`config.mk`:
```
export PLATFORM = ihp-sg13g2
export DESIGN_NAME = ctrl_scoreboard_flat
export DESIGN_NICKNAME = d
export VERILOG_FILES = /design/src/rtl/ctrl_scoreboard_pkg.sv /design/src/rtl/ctrl_scoreboard_if.sv /design/src/rtl/ctrl_scoreboard_gpr_busy_cnt.sv /design/src/rtl/ctrl_scoreboard.sv /design/src/flat_wrapper.sv
export SDC_FILE = /design/constraint.sdc
export NUM_CORES = 1
export LEC_CHECK = 0
export ABC_AREA = 1
export BUFFER_PORTS_ARGS = -buffer_cell sg13g2_buf_2
export CAP_MARGIN = 5
export CORE_MARGIN = 22
export CORE_UTILIZATION = 30
export CTS_BUF_LIST = sg13g2_buf_4
export CTS_CLUSTER_SIZE = 6
export DETAILED_ROUTE_END_ITERATION = 16
export GPL_TIMING_DRIVEN = 1
export HOLD_SLACK_MARGIN = 0.08
export REMOVE_ABC_BUFFERS = 1
export SLEW_MARGIN = 20
export SYNTH_ARGS = -nofsm -noshare
export SYNTH_HDL_FRONTEND = slang
export SYNTH_HIERARCHICAL = 1
export SYNTH_SLANG_ARGS = --single-unit
```
`constraint.sdc`:
```
create_clock -name clk_i -period 5.15 [get_ports clk_i]
set_clock_uncertainty 0.2 [all_clocks]
set_input_delay 0.7725 -clock clk_i [delete_from_list [all_inputs] [get_ports clk_i]]
set_output_delay 0.7725 -clock clk_i [all_outputs]
set_load 0.005 [all_outputs]
```
`src/rtl/ctrl_scoreboard_pkg.sv`:
```
// Shared types and constants for the front-end RAW scoreboard and redirect/flush controller.
package ctrl_scoreboard_pkg;

  localparam int NB_GPR        = 32;
  localparam int RF_ADDR_WIDTH = $clog2(NB_GPR);
  localparam int MAX_RD_PORTS  = 4;
  localparam int MAX_WB_PORTS  = 2;
  // Wide enough to count every writeback port hitting one register in the same cycle.
  localparam int DEC_WIDTH     = $clog2(MAX_WB_PORTS + 1);

  typedef enum logic [1:0] {
    FL_IDLE  = 2'd0,
    FL_PEND  = 2'd1,
    FL_GUARD = 2'd2
  } flush_state_e;

endpackage

```
`src/rtl/ctrl_scoreboard_if.sv`:
```
// Bundle between decode/exe/writeback and the scoreboard controller.
interface ctrl_scoreboard_if
  import ctrl_scoreboard_pkg::*;
#(
  parameter int NbGpr       = NB_GPR,
  parameter int NbReadPorts = 2,
  parameter int NbWbPorts   = 1
);
  localparam int AW = $clog2(NbGpr);

  // Issue handshake: an instruction issues in exactly the cycle where
  // issue_valid_i and issue_ready_o are both high; ready never looks at valid.
  logic                        issue_valid_i;
  logic                        issue_ready_o;
  logic [AW-1:0]               issue_rd_i;
  logic [NbReadPorts*AW-1:0]   rs_i;
  logic [NbReadPorts-1:0]      rs_dirty_o;

  logic [NbWbPorts-1:0]        wb_valid_i;
  logic [NbWbPorts*AW-1:0]     wb_rd_i;

  logic                        redirect_req_i;
  logic                        mem_ready_i;
  logic                        fetch_hit_i;

  logic                        softresetn_o;
  logic                        pc_en_o;
  logic                        busy_o;
  logic                        err_o;
  flush_state_e                fl_state_o;

  modport master (
    output issue_valid_i, issue_rd_i, rs_i, wb_valid_i, wb_rd_i,
           redirect_req_i, mem_ready_i, fetch_hit_i,
    input  issue_ready_o, rs_dirty_o, softresetn_o, pc_en_o, busy_o, err_o, fl_state_o
  );

  modport slave (
    input  issue_valid_i, issue_rd_i, rs_i, wb_valid_i, wb_rd_i,
           redirect_req_i, mem_ready_i, fetch_hit_i,
    output issue_ready_o, rs_dirty_o, softresetn_o, pc_en_o, busy_o, err_o, fl_state_o
  );

endinterface

```
`src/rtl/ctrl_scoreboard_gpr_busy_cnt.sv`:
```
// Pending-write counter for one GPR: saturating add, clamp-to-zero on underflow.
module gpr_busy_cnt
  import ctrl_scoreboard_pkg::*;
#(
  parameter int BusyWidth = 2
) (
  input  logic                 clk_i,
  input  logic                 rst_i,
  input  logic                 inc,
  input  logic [DEC_WIDTH-1:0] dec,
  output logic [BusyWidth-1:0] cnt,
  output logic                 underflow
);

  localparam int SW = BusyWidth + DEC_WIDTH;
  localparam logic [SW-1:0] CntMax = SW'({BusyWidth{1'b1}});

  logic [SW-1:0]        sum;
  logic [SW-1:0]        dec_ext;
  logic [SW-1:0]        diff;
  logic [BusyWidth-1:0] cnt_d;

  always_comb begin
    sum       = SW'(cnt) + SW'(inc);
    dec_ext   = SW'(dec);
    diff      = sum - dec_ext;
    underflow = (dec_ext > sum);
    cnt_d     = cnt;
    if (underflow) begin
      cnt_d = '0;
    end else if (diff > CntMax) begin
      cnt_d = CntMax[BusyWidth-1:0];
    end else begin
      cnt_d = diff[BusyWidth-1:0];
    end
  end

  always_ff @(posedge clk_i or posedge rst_i) begin
    if (rst_i) begin
      cnt <= '0;
    end else begin
      cnt <= cnt_d;
    end
  end

endmodule

```
`src/rtl/ctrl_scoreboard.sv`:
```
// Multi-port RAW scoreboard with saturation back-pressure and a redirect/flush FSM.
module ctrl_scoreboard
  import ctrl_scoreboard_pkg::*;
#(
  parameter int NbGpr       = NB_GPR,
  parameter int BusyWidth   = 2,
  parameter int NbReadPorts = 2,
  parameter int NbWbPorts   = 1,
  parameter int WbBypass    = 0
) (
  input logic          clk_i,
  input logic          rst_i,
  ctrl_scoreboard_if.slave bus
);

  localparam int AW = $clog2(NbGpr);
  localparam int CW = BusyWidth + DEC_WIDTH;
  localparam logic [BusyWidth-1:0] CntMax = '1;

  logic [BusyWidth-1:0] cnt      [NbGpr];
  logic [DEC_WIDTH-1:0] dec_cnt  [NbGpr];
  logic                 inc      [NbGpr];
  logic                 uflow    [NbGpr];
  logic [AW-1:0]        rs_idx   [NbReadPorts];
  logic [NbReadPorts-1:0] rs_dirty;

  logic         flush;
  logic         issue_ready;
  logic         issue_fire;
  logic         rd_sat;
  logic         busy;
  logic         any_uflow;
  logic         err_q;
  flush_state_e state_q;
  flush_state_e state_d;

  // x0 never carries a pending write.
  assign cnt[0]   = '0;
  assign uflow[0] = 1'b0;

  for (genvar r = 1; r < NbGpr; r++) begin : g_cnt
    gpr_busy_cnt #(.BusyWidth(BusyWidth)) u_cnt (
      .clk_i     (clk_i),
      .rst_i     (rst_i),
      .inc       (inc[r]),
      .dec       (dec_cnt[r]),
      .cnt       (cnt[r]),
      .underflow (uflow[r])
    );
  end

  for (genvar k = 0; k < NbReadPorts; k++) begin : g_rs
    assign rs_idx[k] = bus.rs_i[k*AW +: AW];
  end

  // Issue side: stall only when the destination counter is full or a flush is under way.
  always_comb begin
    rd_sat      = (bus.issue_rd_i != '0) && (cnt[bus.issue_rd_i] == CntMax);
    issue_ready = !flush && !rd_sat;
    issue_fire  = bus.issue_valid_i && issue_ready;
  end

  always_comb begin
    for (int r = 0; r < NbGpr; r++) begin
      inc[r]     = 1'b0;
      dec_cnt[r] = '0;
      if (r != 0) begin
        inc[r] = issue_fire && (bus.issue_rd_i == AW'(r));
        for (int p = 0; p < NbWbPorts; p++) begin
          if (bus.wb_valid_i[p] && (bus.wb_rd_i[p*AW +: AW] == AW'(r))) begin
            dec_cnt[r] = dec_cnt[r] + DEC_WIDTH'(1);
          end
        end
      end
    end
  end

  // A source retiring its last pending write this cycle reads clean when bypass is enabled.
  always_comb begin
    rs_dirty = '0;
    for (int k = 0; k < NbReadPorts; k++) begin
      if ((rs_idx[k] != '0) && (cnt[rs_idx[k]] != '0)) begin
        rs_dirty[k] = 1'b1;
      end
      if ((WbBypass != 0) && (CW'(cnt[rs_idx[k]]) == CW'(dec_cnt[rs_idx[k]]))) begin
        rs_dirty[k] = 1'b0;
      end
    end
  end

  always_comb begin
    busy      = 1'b0;
    any_uflow = 1'b0;
    for (int r = 0; r < NbGpr; r++) begin
      busy      = busy | (cnt[r] != '0);
      any_uflow = any_uflow | uflow[r];
    end
  end

  always_ff @(posedge clk_i or posedge rst_i) begin
    if (rst_i) begin
      err_q <= 1'b0;
    end else if (any_uflow) begin
      err_q <= 1'b1;
    end
  end

  always_ff @(posedge clk_i or posedge rst_i) begin
    if (rst_i) begin
      state_q <= FL_IDLE;
    end else begin
      state_q <= state_d;
    end
  end

  // GUARD swallows the cycle after a flush so a lingering request cannot flush twice.
  always_comb begin
    state_d = state_q;
    flush   = 1'b0;
    case (state_q)
      FL_IDLE: begin
        if (bus.redirect_req_i) begin
          if (bus.mem_ready_i) begin
            flush   = 1'b1;
            state_d = FL_GUARD;
          end else begin
            state_d = FL_PEND;
          end
        end
      end
      FL_PEND: begin
        if (!bus.redirect_req_i) begin
          state_d = FL_IDLE;
        end else if (bus.mem_ready_i) begin
          flush   = 1'b1;
          state_d = FL_GUARD;
        end
      end
      FL_GUARD: state_d = FL_IDLE;
      default:  state_d = FL_IDLE;
    endcase
  end

  assign bus.issue_ready_o = issue_ready;
  assign bus.rs_dirty_o    = rs_dirty;
  assign bus.softresetn_o  = !flush;
  assign bus.pc_en_o       = bus.fetch_hit_i | flush;
  assign bus.busy_o        = busy;
  assign bus.err_o         = err_q;
  assign bus.fl_state_o    = state_q;

endmodule

```
`src/flat_wrapper.sv`:
```
// flat-port wrapper written by rule: the top's interface ports become plain ports
module ctrl_scoreboard_flat import ctrl_scoreboard_pkg::*;
#(
  parameter int NbGpr       = NB_GPR,
  parameter int BusyWidth   = 2,
  parameter int NbReadPorts = 2,
  parameter int NbWbPorts   = 1,
  parameter int WbBypass    = 0
)
  (clk_i, rst_i, bus_issue_valid_i, bus_issue_rd_i, bus_rs_i, bus_wb_valid_i, bus_wb_rd_i, bus_redirect_req_i, bus_mem_ready_i, bus_fetch_hit_i, bus_issue_ready_o, bus_rs_dirty_o, bus_softresetn_o, bus_pc_en_o, bus_busy_o, bus_err_o, bus_fl_state_o);
  ctrl_scoreboard_if #(.NbGpr(NbGpr), .NbReadPorts(NbReadPorts), .NbWbPorts(NbWbPorts)) bus_i ();
  input logic clk_i;
  input logic rst_i;
  input wire logic [$bits(bus_i.issue_valid_i)-1:0] bus_issue_valid_i;
  input wire logic [$bits(bus_i.issue_rd_i)-1:0] bus_issue_rd_i;
  input wire logic [$bits(bus_i.rs_i)-1:0] bus_rs_i;
  input wire logic [$bits(bus_i.wb_valid_i)-1:0] bus_wb_valid_i;
  input wire logic [$bits(bus_i.wb_rd_i)-1:0] bus_wb_rd_i;
  input wire logic [$bits(bus_i.redirect_req_i)-1:0] bus_redirect_req_i;
  input wire logic [$bits(bus_i.mem_ready_i)-1:0] bus_mem_ready_i;
  input wire logic [$bits(bus_i.fetch_hit_i)-1:0] bus_fetch_hit_i;
  output wire logic [$bits(bus_i.issue_ready_o)-1:0] bus_issue_ready_o;
  output wire logic [$bits(bus_i.rs_dirty_o)-1:0] bus_rs_dirty_o;
  output wire logic [$bits(bus_i.softresetn_o)-1:0] bus_softresetn_o;
  output wire logic [$bits(bus_i.pc_en_o)-1:0] bus_pc_en_o;
  output wire logic [$bits(bus_i.busy_o)-1:0] bus_busy_o;
  output wire logic [$bits(bus_i.err_o)-1:0] bus_err_o;
  output wire logic [$bits(bus_i.fl_state_o)-1:0] bus_fl_state_o;
  assign bus_i.issue_valid_i = bus_issue_valid_i;
  assign bus_i.issue_rd_i = bus_issue_rd_i;
  assign bus_i.rs_i = bus_rs_i;
  assign bus_i.wb_valid_i = bus_wb_valid_i;
  assign bus_i.wb_rd_i = bus_wb_rd_i;
  assign bus_i.redirect_req_i = bus_redirect_req_i;
  assign bus_i.mem_ready_i = bus_mem_ready_i;
  assign bus_i.fetch_hit_i = bus_fetch_hit_i;
  assign bus_issue_ready_o = bus_i.issue_ready_o;
  assign bus_rs_dirty_o = bus_i.rs_dirty_o;
  assign bus_softresetn_o = bus_i.softresetn_o;
  assign bus_pc_en_o = bus_i.pc_en_o;
  assign bus_busy_o = bus_i.busy_o;
  assign bus_err_o = bus_i.err_o;
  assign bus_fl_state_o = bus_i.fl_state_o;
  ctrl_scoreboard #(.NbGpr(NbGpr), .BusyWidth(BusyWidth), .NbReadPorts(NbReadPorts), .NbWbPorts(NbWbPorts), .WbBypass(WbBypass)) u_core (.clk_i(clk_i), .rst_i(rst_i), .bus(bus_i));
endmodule
```
**After elaboration in Yosys (flattened, before gate mapping)**

Cells that the tools add are included.

- Add/subtract/negate cells: 62
- Order comparisons: 65
- Eq/ne operators: 66
- Mux-type cells: 112
- Bitwise logic cells: 64
- Reduce and logical (&&, ||, !) cells: 108

Operators with widths:

| kind | number |
|---|---|
| == test 5 bit (second input constant) | 32 |
| 2-to-1 mux 2 bit | 72 |
| > comparator 2 x 4 -> 1 bit | 31 |
| > comparator 4 x 2 -> 1 bit (second input constant) | 31 |
| subtractor 4 x 2 -> 4 bit | 31 |
| adder 2 x 1 -> 3 bit | 31 |
| == test 5 x 4 -> 1 bit (second input constant) | 16 |
| logical AND 1 bit | 67 |
| nonzero test 2 bit | 33 |
| OR 1 bit | 61 |
| == test 5 x 3 -> 1 bit (second input constant) | 8 |
| 2-to-1 mux 1 bit | 36 |
| binary-select mux 2 bit (select 5 bit) | 3 |
| == test 5 x 2 -> 1 bit (second input constant) | 4 |
| >= comparator 6 bit (second input constant) | 3 |
| NOT 5 -> 6 bit | 3 |
| nonzero test 5 bit | 3 |
| == test 5 x 1 -> 1 bit (second input constant) | 2 |
| one-hot mux 2 bit (2 select lines) | 1 |
| != test 3 bit (second input constant) | 1 |
| == test 2 x 1 -> 1 bit (second input constant) | 1 |
| == test 2 bit (second input constant) | 1 |
| logical NOT 1 bit | 2 |
| logical NOT 2 bit | 1 |
| 3 further kinds | 3 |

- Bits in registers: 65
- Input bits: 27
- Output and inout bits: 9
- Word-level logic and storage cells: 510

**Logic depth before layout (Yosys ltp)**

Gate-level depths: netlist of run 1.

- Depth after elaboration: 42
- Depth in mapped cells: 24
- Depth with buffers taken out: 22

**By module**

Netlist of run 1, hierarchy kept.

By module, submodules not included:

| module | times used | cells an instance | area an instance (µm²) | seq. area each (µm²) |
|---|---|---|---|---|
| gpr_busy_cnt | 31 | 22 | 263.1 | 98.0 |
| ctrl_scoreboard | 1 | 427 | 3925.9 | 147.0 |

**Worst setup path before layout of run 1**

No wires, ideal clock.

- Path type: input -> register
- Start point: input bus_issue_rd_i[1]
- End point: register u_core.err_q (netlist: u_core/bus.err_o)
- Setup time: 0.119 ns
- Arrival: 2.624 ns
- Data required time: 4.831 ns
- Slack: 2.207 ns
- Cell stages on the path: 22
- Path buffers: 4
- Cells stage by stage: buf_8 nor2_2 buf_8 nand2_1 nand2_1 nor2_1 nor2_1 nor2_1 nand2_1 nor2b_1 nor2b_2 nand4_1 buf_4 buf_8 nor3_1 nand3_1 nand3_1 nand3_1 and2_1 nor4_1 nand4_1 or2_1

RTL lines:

| item | RTL line | text |
|---|---|---|
| from (decl) | flat_wrapper.sv:15 | `input wire logic [$bits(bus_i.issue_rd_i)-1:0] bus_issue_rd_i;` |
| to (signal assigned) | ctrl_scoreboard.sv:102 | `err_q <= 1'b0;` |
| to (signal assigned) | ctrl_scoreboard.sv:104 | `err_q <= 1'b1;` |
| to (decl) | ctrl_scoreboard.sv:33 | `logic err_q;` |

==> impl_metrics.toml, run 1 <==
[setup_path]
worst_setup_path_start_kind = "input port"
required_ns = 5.14
cp-end-kind = "flip-flop"
ff2ff_setup_slack_ns = 1.80
worstRegToRegCells = 19
crit_type = "input port to flip-flop"
worstPathMaxFanout = 8
r2r-start = "u_core/g_cnt[26].u_cnt/cnt[1]"
crit_arrival_ns = 4.27
r2r-end = "u_core/bus.err_o"

[floorplanning]
die_x_um = 245
die-area_mm2 = 0.0599
initial_core_util = 0.307
dieHeight_um = 245
core-area_mm2 = 0.0393
io_pins = 36
rows = 52
tapCellCount = 0

[yosys]
syn_area_mm2 = 0.0121
syn_inst = 1109
synth.distinct_cells = 32
synth-seq-cells = 65
avgSynthCellArea_um2 = 10.9
ys_warn_count = 35
yosys_most_used_dff = "dfrbpq_1"
synth-seq-area-share = 0.264

[detailed_routing]
routed.top_layer = "Metal5"
ant_nets = 0
dr_wl_metal3_um = 12700
drc = 0
drtIter0Drc = 409
avgRoutedWirePerCell_um = 22.5
firstDrtPassIters = 4
num_vias = 7386
wirelength_metal2_um = 13700
wl_metal4_um = 2050
routed_wirelength_um = 28600
detail_route.vias_per_cell = 5.80

[pwr]
p_leak_nw = 1650
total_power_mw = 1.10
max-vdd-ir-drop_v = 0.00231
power_density_mw_per_mm2 = 82.9

[final_layout]
nets = 1287
syn_to_final_growth_pct = 9.84
n_antenna_cell = 0
nFillCells = 2726
drive_gt1_frac = 0.0951
final_cells = 1273
final_common_cell = "nand2_1"
final_cell_mix = "nand2_1 (202), nor2_1 (177), inv_1 (150), nand3_1 (119), tielo (93)"

[sta]
fmax_mhz = 234
hold_ws_ns = 0.227
setup_viol = 0
rsz0062_at_grt = "no"
tns_ns = 0
slew_headroom = 0.783
report.final.slew_viol_count = 0
min_period_ns = 4.28
fanout_violations = 1
tightestPinTransition_ns = 0.545
hold_viol = 0
timing.final.crit_share = 0.832

[clock_tree]
ctsHoldBuffers = 1
cts_buffers = 17
cts_tree = "done"
insertion_delay_ns = 0.31
htreeDepth = 4
cts.clk_slew.worst_paths_ns = 0.04
numClockSinks = 65
cts_root_buffer = "buf_4"
post-cts-setup-buffers = 0
clock_path_buffers = 2
cts_resized = 0

[status]
status = "finished, violations left"
violations = "fanout limit"

[worst_hold_path]
hold_start = "u_core/bus.fl_state_o[1]"
hp-class = "flip-flop to flip-flop"
hold_depth = 2
min_delay_worst_endpoint = "u_core/bus.fl_state_o[1]"

[placed_design]
gp_congestion = 0.527
hpwlAfterDp_um = 23700
io_buffers = 35
place_inst = 1240

[global_route]
grt_util_all_layers = 0.0638
gr-total-overflow = 0
antenna_found_initial = 0
grt_max_degree = 17
grt_pass1_vias = 6743
grt_pass1_wl_um = 43000

[run]
drv_cap = 0
-- critical path: stages --
cell and delay (ns):
buf_2 0.09, buf_1 0.18, nor2_2 0.10, buf_1 0.14
buf_1 0.21, nand2_1 0.07, nand2_1 0.05, nor2_1 0.06
nor2_1 0.04, nor2_1 0.08, nand2_1 0.07, nand2_1 0.04
nor2b_1 0.04, nor2b_2 0.05, nand4_1 0.41, buf_1 0.23
nor3_1 0.21, nand3_1 0.22, nand3_1 0.12, nand3_1 0.12
and2_1 0.10, nor4_1 0.35, nand4_1 0.34, or2_1 0.17
-- cells by family after synthesis --
family | count (synthesis) | synth area share
XOR/XNOR | 31 | 0.0372
buffers and inverters | 159 | 0.0894
AND/OR/NAND/NOR | 736 | 0.518
AO/OA/AOI/OAI | 117 | 0.0914
flip-flops | 65 | 0.264
other | 1 | 0.000601
-- worst max-delay path by stage --
stage	from	end	slack [ns]
2_1_floorplan	bus_issue_rd_i[1]	u_core/bus.err_o	1.78
3_3_place_gp	bus_issue_rd_i[1]	u_core/bus.err_o	0.73
3_5_place_dp	bus_issue_rd_i[1]	u_core/bus.err_o	0.66
4_1_cts	bus_issue_rd_i[1]	u_core/bus.err_o	0.99
5_1_grt	bus_issue_rd_i[0]	u_core/bus.err_o	0.64
6_report	bus_issue_rd_i[1]	u_core/bus.err_o	0.87
-- metrics by stage --
step	utilization	instance area, um^2	worst slack (ns)
floorplan	-	12400	1.78
global placement	0.329	12900	0.727
detailed placement	0.329	12900	0.660
CTS	0.337	13300	0.995
global route	0.337	13300	0.640
finish	0.337	13300	0.868
-- per-layer routing --
layer	global-route usage	up-vias
Metal1	-	3863
Metal2	0.153	3247
Metal3	0.105	270
Metal4	0.00310	6
Metal5	0	-
-- power by group --
group / switching, mW / internal (mW)
logic: 0.0922 / 0.0446
clock network: 0.139 / 0.129
registers: 0.00567 / 0.687
-- layout make-up --
cell class | instances | area (um^2) | area share
flip-flops and latches | 65 | 3180 | 0.240
tie cells | 93 | 675 | 0.0509
multi-input cells | 884 | 7810 | 0.589
inverters | 137 | 749 | 0.0565
clock buffers | 17 | 247 | 0.0186
repair buffers | 62 | 523 | 0.0394
clock inverters | 15 | 81.6 | 0.00615
-- flip-flops by register name, indices dropped and copies added (netlist names) --
register / cells
u_core/bus.err_o: 1
u_core/bus.fl_state_o: 2
u_core/g_cnt.u_cnt/cnt: 62
-- cell usage after synthesis (3+ instances only) --
cell / count / area share
nand2_1: 202 / 0.12
nor2_1: 177 / 0.11
inv_1: 135 / 0.061
nand3_1: 119 / 0.089
a21oi_1: 76 / 0.057
dfrbpq_1: 65 / 0.26
nor3_1: 58 / 0.044
nand2b_1: 38 / 0.029
and2_1: 35 / 0.026
and2_2: 31 / 0.028
xnor2_1: 31 / 0.037
o21ai_1: 24 / 0.018
nor3_2: 16 / 0.022
nor4_1: 16 / 0.014
a22oi_1: 13 / 0.012
nand4_1: 11 / 0.0099
buf_1: 10 / 0.0060
nor2_2: 10 / 0.0090
nand2_2: 9 / 0.0081
nor2b_1: 9 / 0.0068
buf_8: 7 / 0.014
a221oi_1: 3 / 0.0036
Power figures use the tool's default switching activity.
==> inputs of run 2 (changes only) <==
==> constraint.sdc (replaced) <==
create_clock -name clk_i -period 4.3 [get_ports clk_i]
set_clock_uncertainty 0.2 [all_clocks]
set_input_delay 0.645 -clock clk_i [delete_from_list [all_inputs] [get_ports clk_i]]
set_output_delay 0.645 -clock clk_i [all_outputs]
set_load 0.005 [all_outputs]
==> impl_metrics.toml, run 2 (synthesized netlist as in run 1, its figures left out) <==
[placed_design]
gp_congestion = 0.501
place_inst = 1244
dpl_cell_area_mm2 = 0.0130
place_ws_ns = 0.360
hpwlAfterDp_um = 23700
io_buffers = 35

[detailed_routing]
firstDrtPassIters = 4
drtIter0Drc = 479
drc = 0
ant_nets = 0
detail_route.vias_per_cell = 5.64
avgRoutedWirePerCell_um = 22.4
routed_wirelength_um = 28600
num_vias = 7202

[setup_path]
worstPathMaxFanout = 8
crit_arrival_ns = 3.67
cp-end-kind = "flip-flop"
required_ns = 4.29
worstRegToRegCells = 19
worst_setup_path_start_kind = "input port"
crit_type = "input port to flip-flop"

[global_route]
gr-total-overflow = 0
grt_max_degree = 17
antenna_found_initial = 0
grt_pass1_vias = 6782
grt_pass1_wl_um = 43800
grt_util_all_layers = 0.0645

[sta]
rsz0062_at_grt = "no"
report.final.slew_viol_count = 0
min_period_ns = 3.68
slew_headroom = 0.821
hold_ws_ns = 0.207
fmax_mhz = 272
fanout_violations = 1
setup_viol = 0
tns_ns = 0
hold_viol = 0
tightestPinTransition_ns = 0.448
timing.final.crit_share = 0.855
fin_ws_ns = 0.622

[final_layout]
top_register = "u_core/g_cnt.u_cnt/cnt"
nets = 1291
nFillCells = 2751
fin_area_mm2 = 0.0133
final_common_cell = "nand2_1"
largest_register_ffs = 62
drive_gt1_frac = 0.0948
final_cell_mix = "nand2_1 (202), nor2_1 (177), inv_1 (150), nand3_1 (119), tielo (93)"
syn_to_final_growth_pct = 10.1
n_antenna_cell = 0
final_cells = 1277
final_core_util = 0.338

[clock_tree]
cts_resized = 0
numClockSinks = 65
insertion_delay_ns = 0.30
htreeDepth = 4
cts_buffers = 17
cts_tree = "done"
cts.clk_slew.worst_paths_ns = 0.05
clock_path_buffers = 2
cts_root_buffer = "buf_4"

[pwr]
max-vdd-ir-drop_v = 0.00262
total_power_mw = 1.32
p_leak_nw = 1640
power_density_mw_per_mm2 = 99.0

[floorplanning]
initial_core_util = 0.307
rows = 52
core-area_mm2 = 0.0393
die_x_um = 245
die-area_mm2 = 0.0599
tapCellCount = 0
io_pins = 36
dieHeight_um = 245

[worst_hold_path]
hp-class = "flip-flop to flip-flop"
hold_depth = 3

[status]
status = "finished, violations left"
violations = "fanout limit"

[run]
drv_cap = 0
[run 2: changes by cell type in the layout (fill, tap and decap cells not counted)]
cell,change
buf_1,+4
[run 2: worst paths after layout]
path	startpoint	slack, ns	end
worst min register to register	u_core/bus.err_o	0.21	u_core/bus.err_o
worst max-delay path	bus_issue_rd_i[1]	0.62	u_core/bus.err_o
max in group asynchronous	rst_i	2.95	u_core/g_cnt[31].u_cnt/cnt[0]
worst min-delay path	u_core/bus.err_o	0.21	u_core/bus.err_o
worst max register to register	u_core/g_cnt[27].u_cnt/cnt[1]	1.28	u_core/bus.err_o
min in group asynchronous	rst_i	0.40	u_core/g_cnt[12].u_cnt/cnt[1]
[run 2: final cells by class]
cell class              count  area [um^2]  area share
clock buffers              17          247      0.0186
clock inverters            15         81.6     0.00614
multi-input cells         884         7810       0.587
tie cells                  93          675      0.0508
flip-flops and latches     65         3180       0.239
repair buffers             66          552      0.0415
inverters                 137          749      0.0563
[run 2: power by group]
| part | switching, mW | internal, mW |
|---|---|---|
| Clock | 0.167 | 0.154 |
| Combinational | 0.109 | 0.0539 |
| Sequential | 0.00670 | 0.823 |
| Total | 0.283 | 1.03 |
[run 2: critical path, cell delays in order]
cell,delay [ns]
buf_2,0.10
buf_1,0.15
nand2_2,0.06
buf_1,0.19
buf_1,0.19
o21ai_1,0.08
nor2_1,0.06
nor2_1,0.04
nor2_1,0.07
nand2_1,0.05
nor2b_1,0.08
nor2b_2,0.05
nand4_1,0.18
buf_1,0.20
nor3_1,0.24
nand3_1,0.23
nand3_1,0.12
nand3_1,0.13
and2_1,0.11
nor4_1,0.39
nand4_1,0.19
or2_1,0.13
[run 2: metal layers]
metal,track usage,wire length [um],vias up
Metal5,0,0,-
Metal4,0.000590,1380,0
Metal3,0.108,13200,227
Metal2,0.154,14000,3098
Metal1,-,-,3877
[run 2: repair_timing]
| item | 4_1_cts | 5_1_grt |
|---|---|---|
| hold buffers | 1 | 0 |
| hold endpoints to repair | 1 | 0 |
| setup buffers | 0 | 0 |
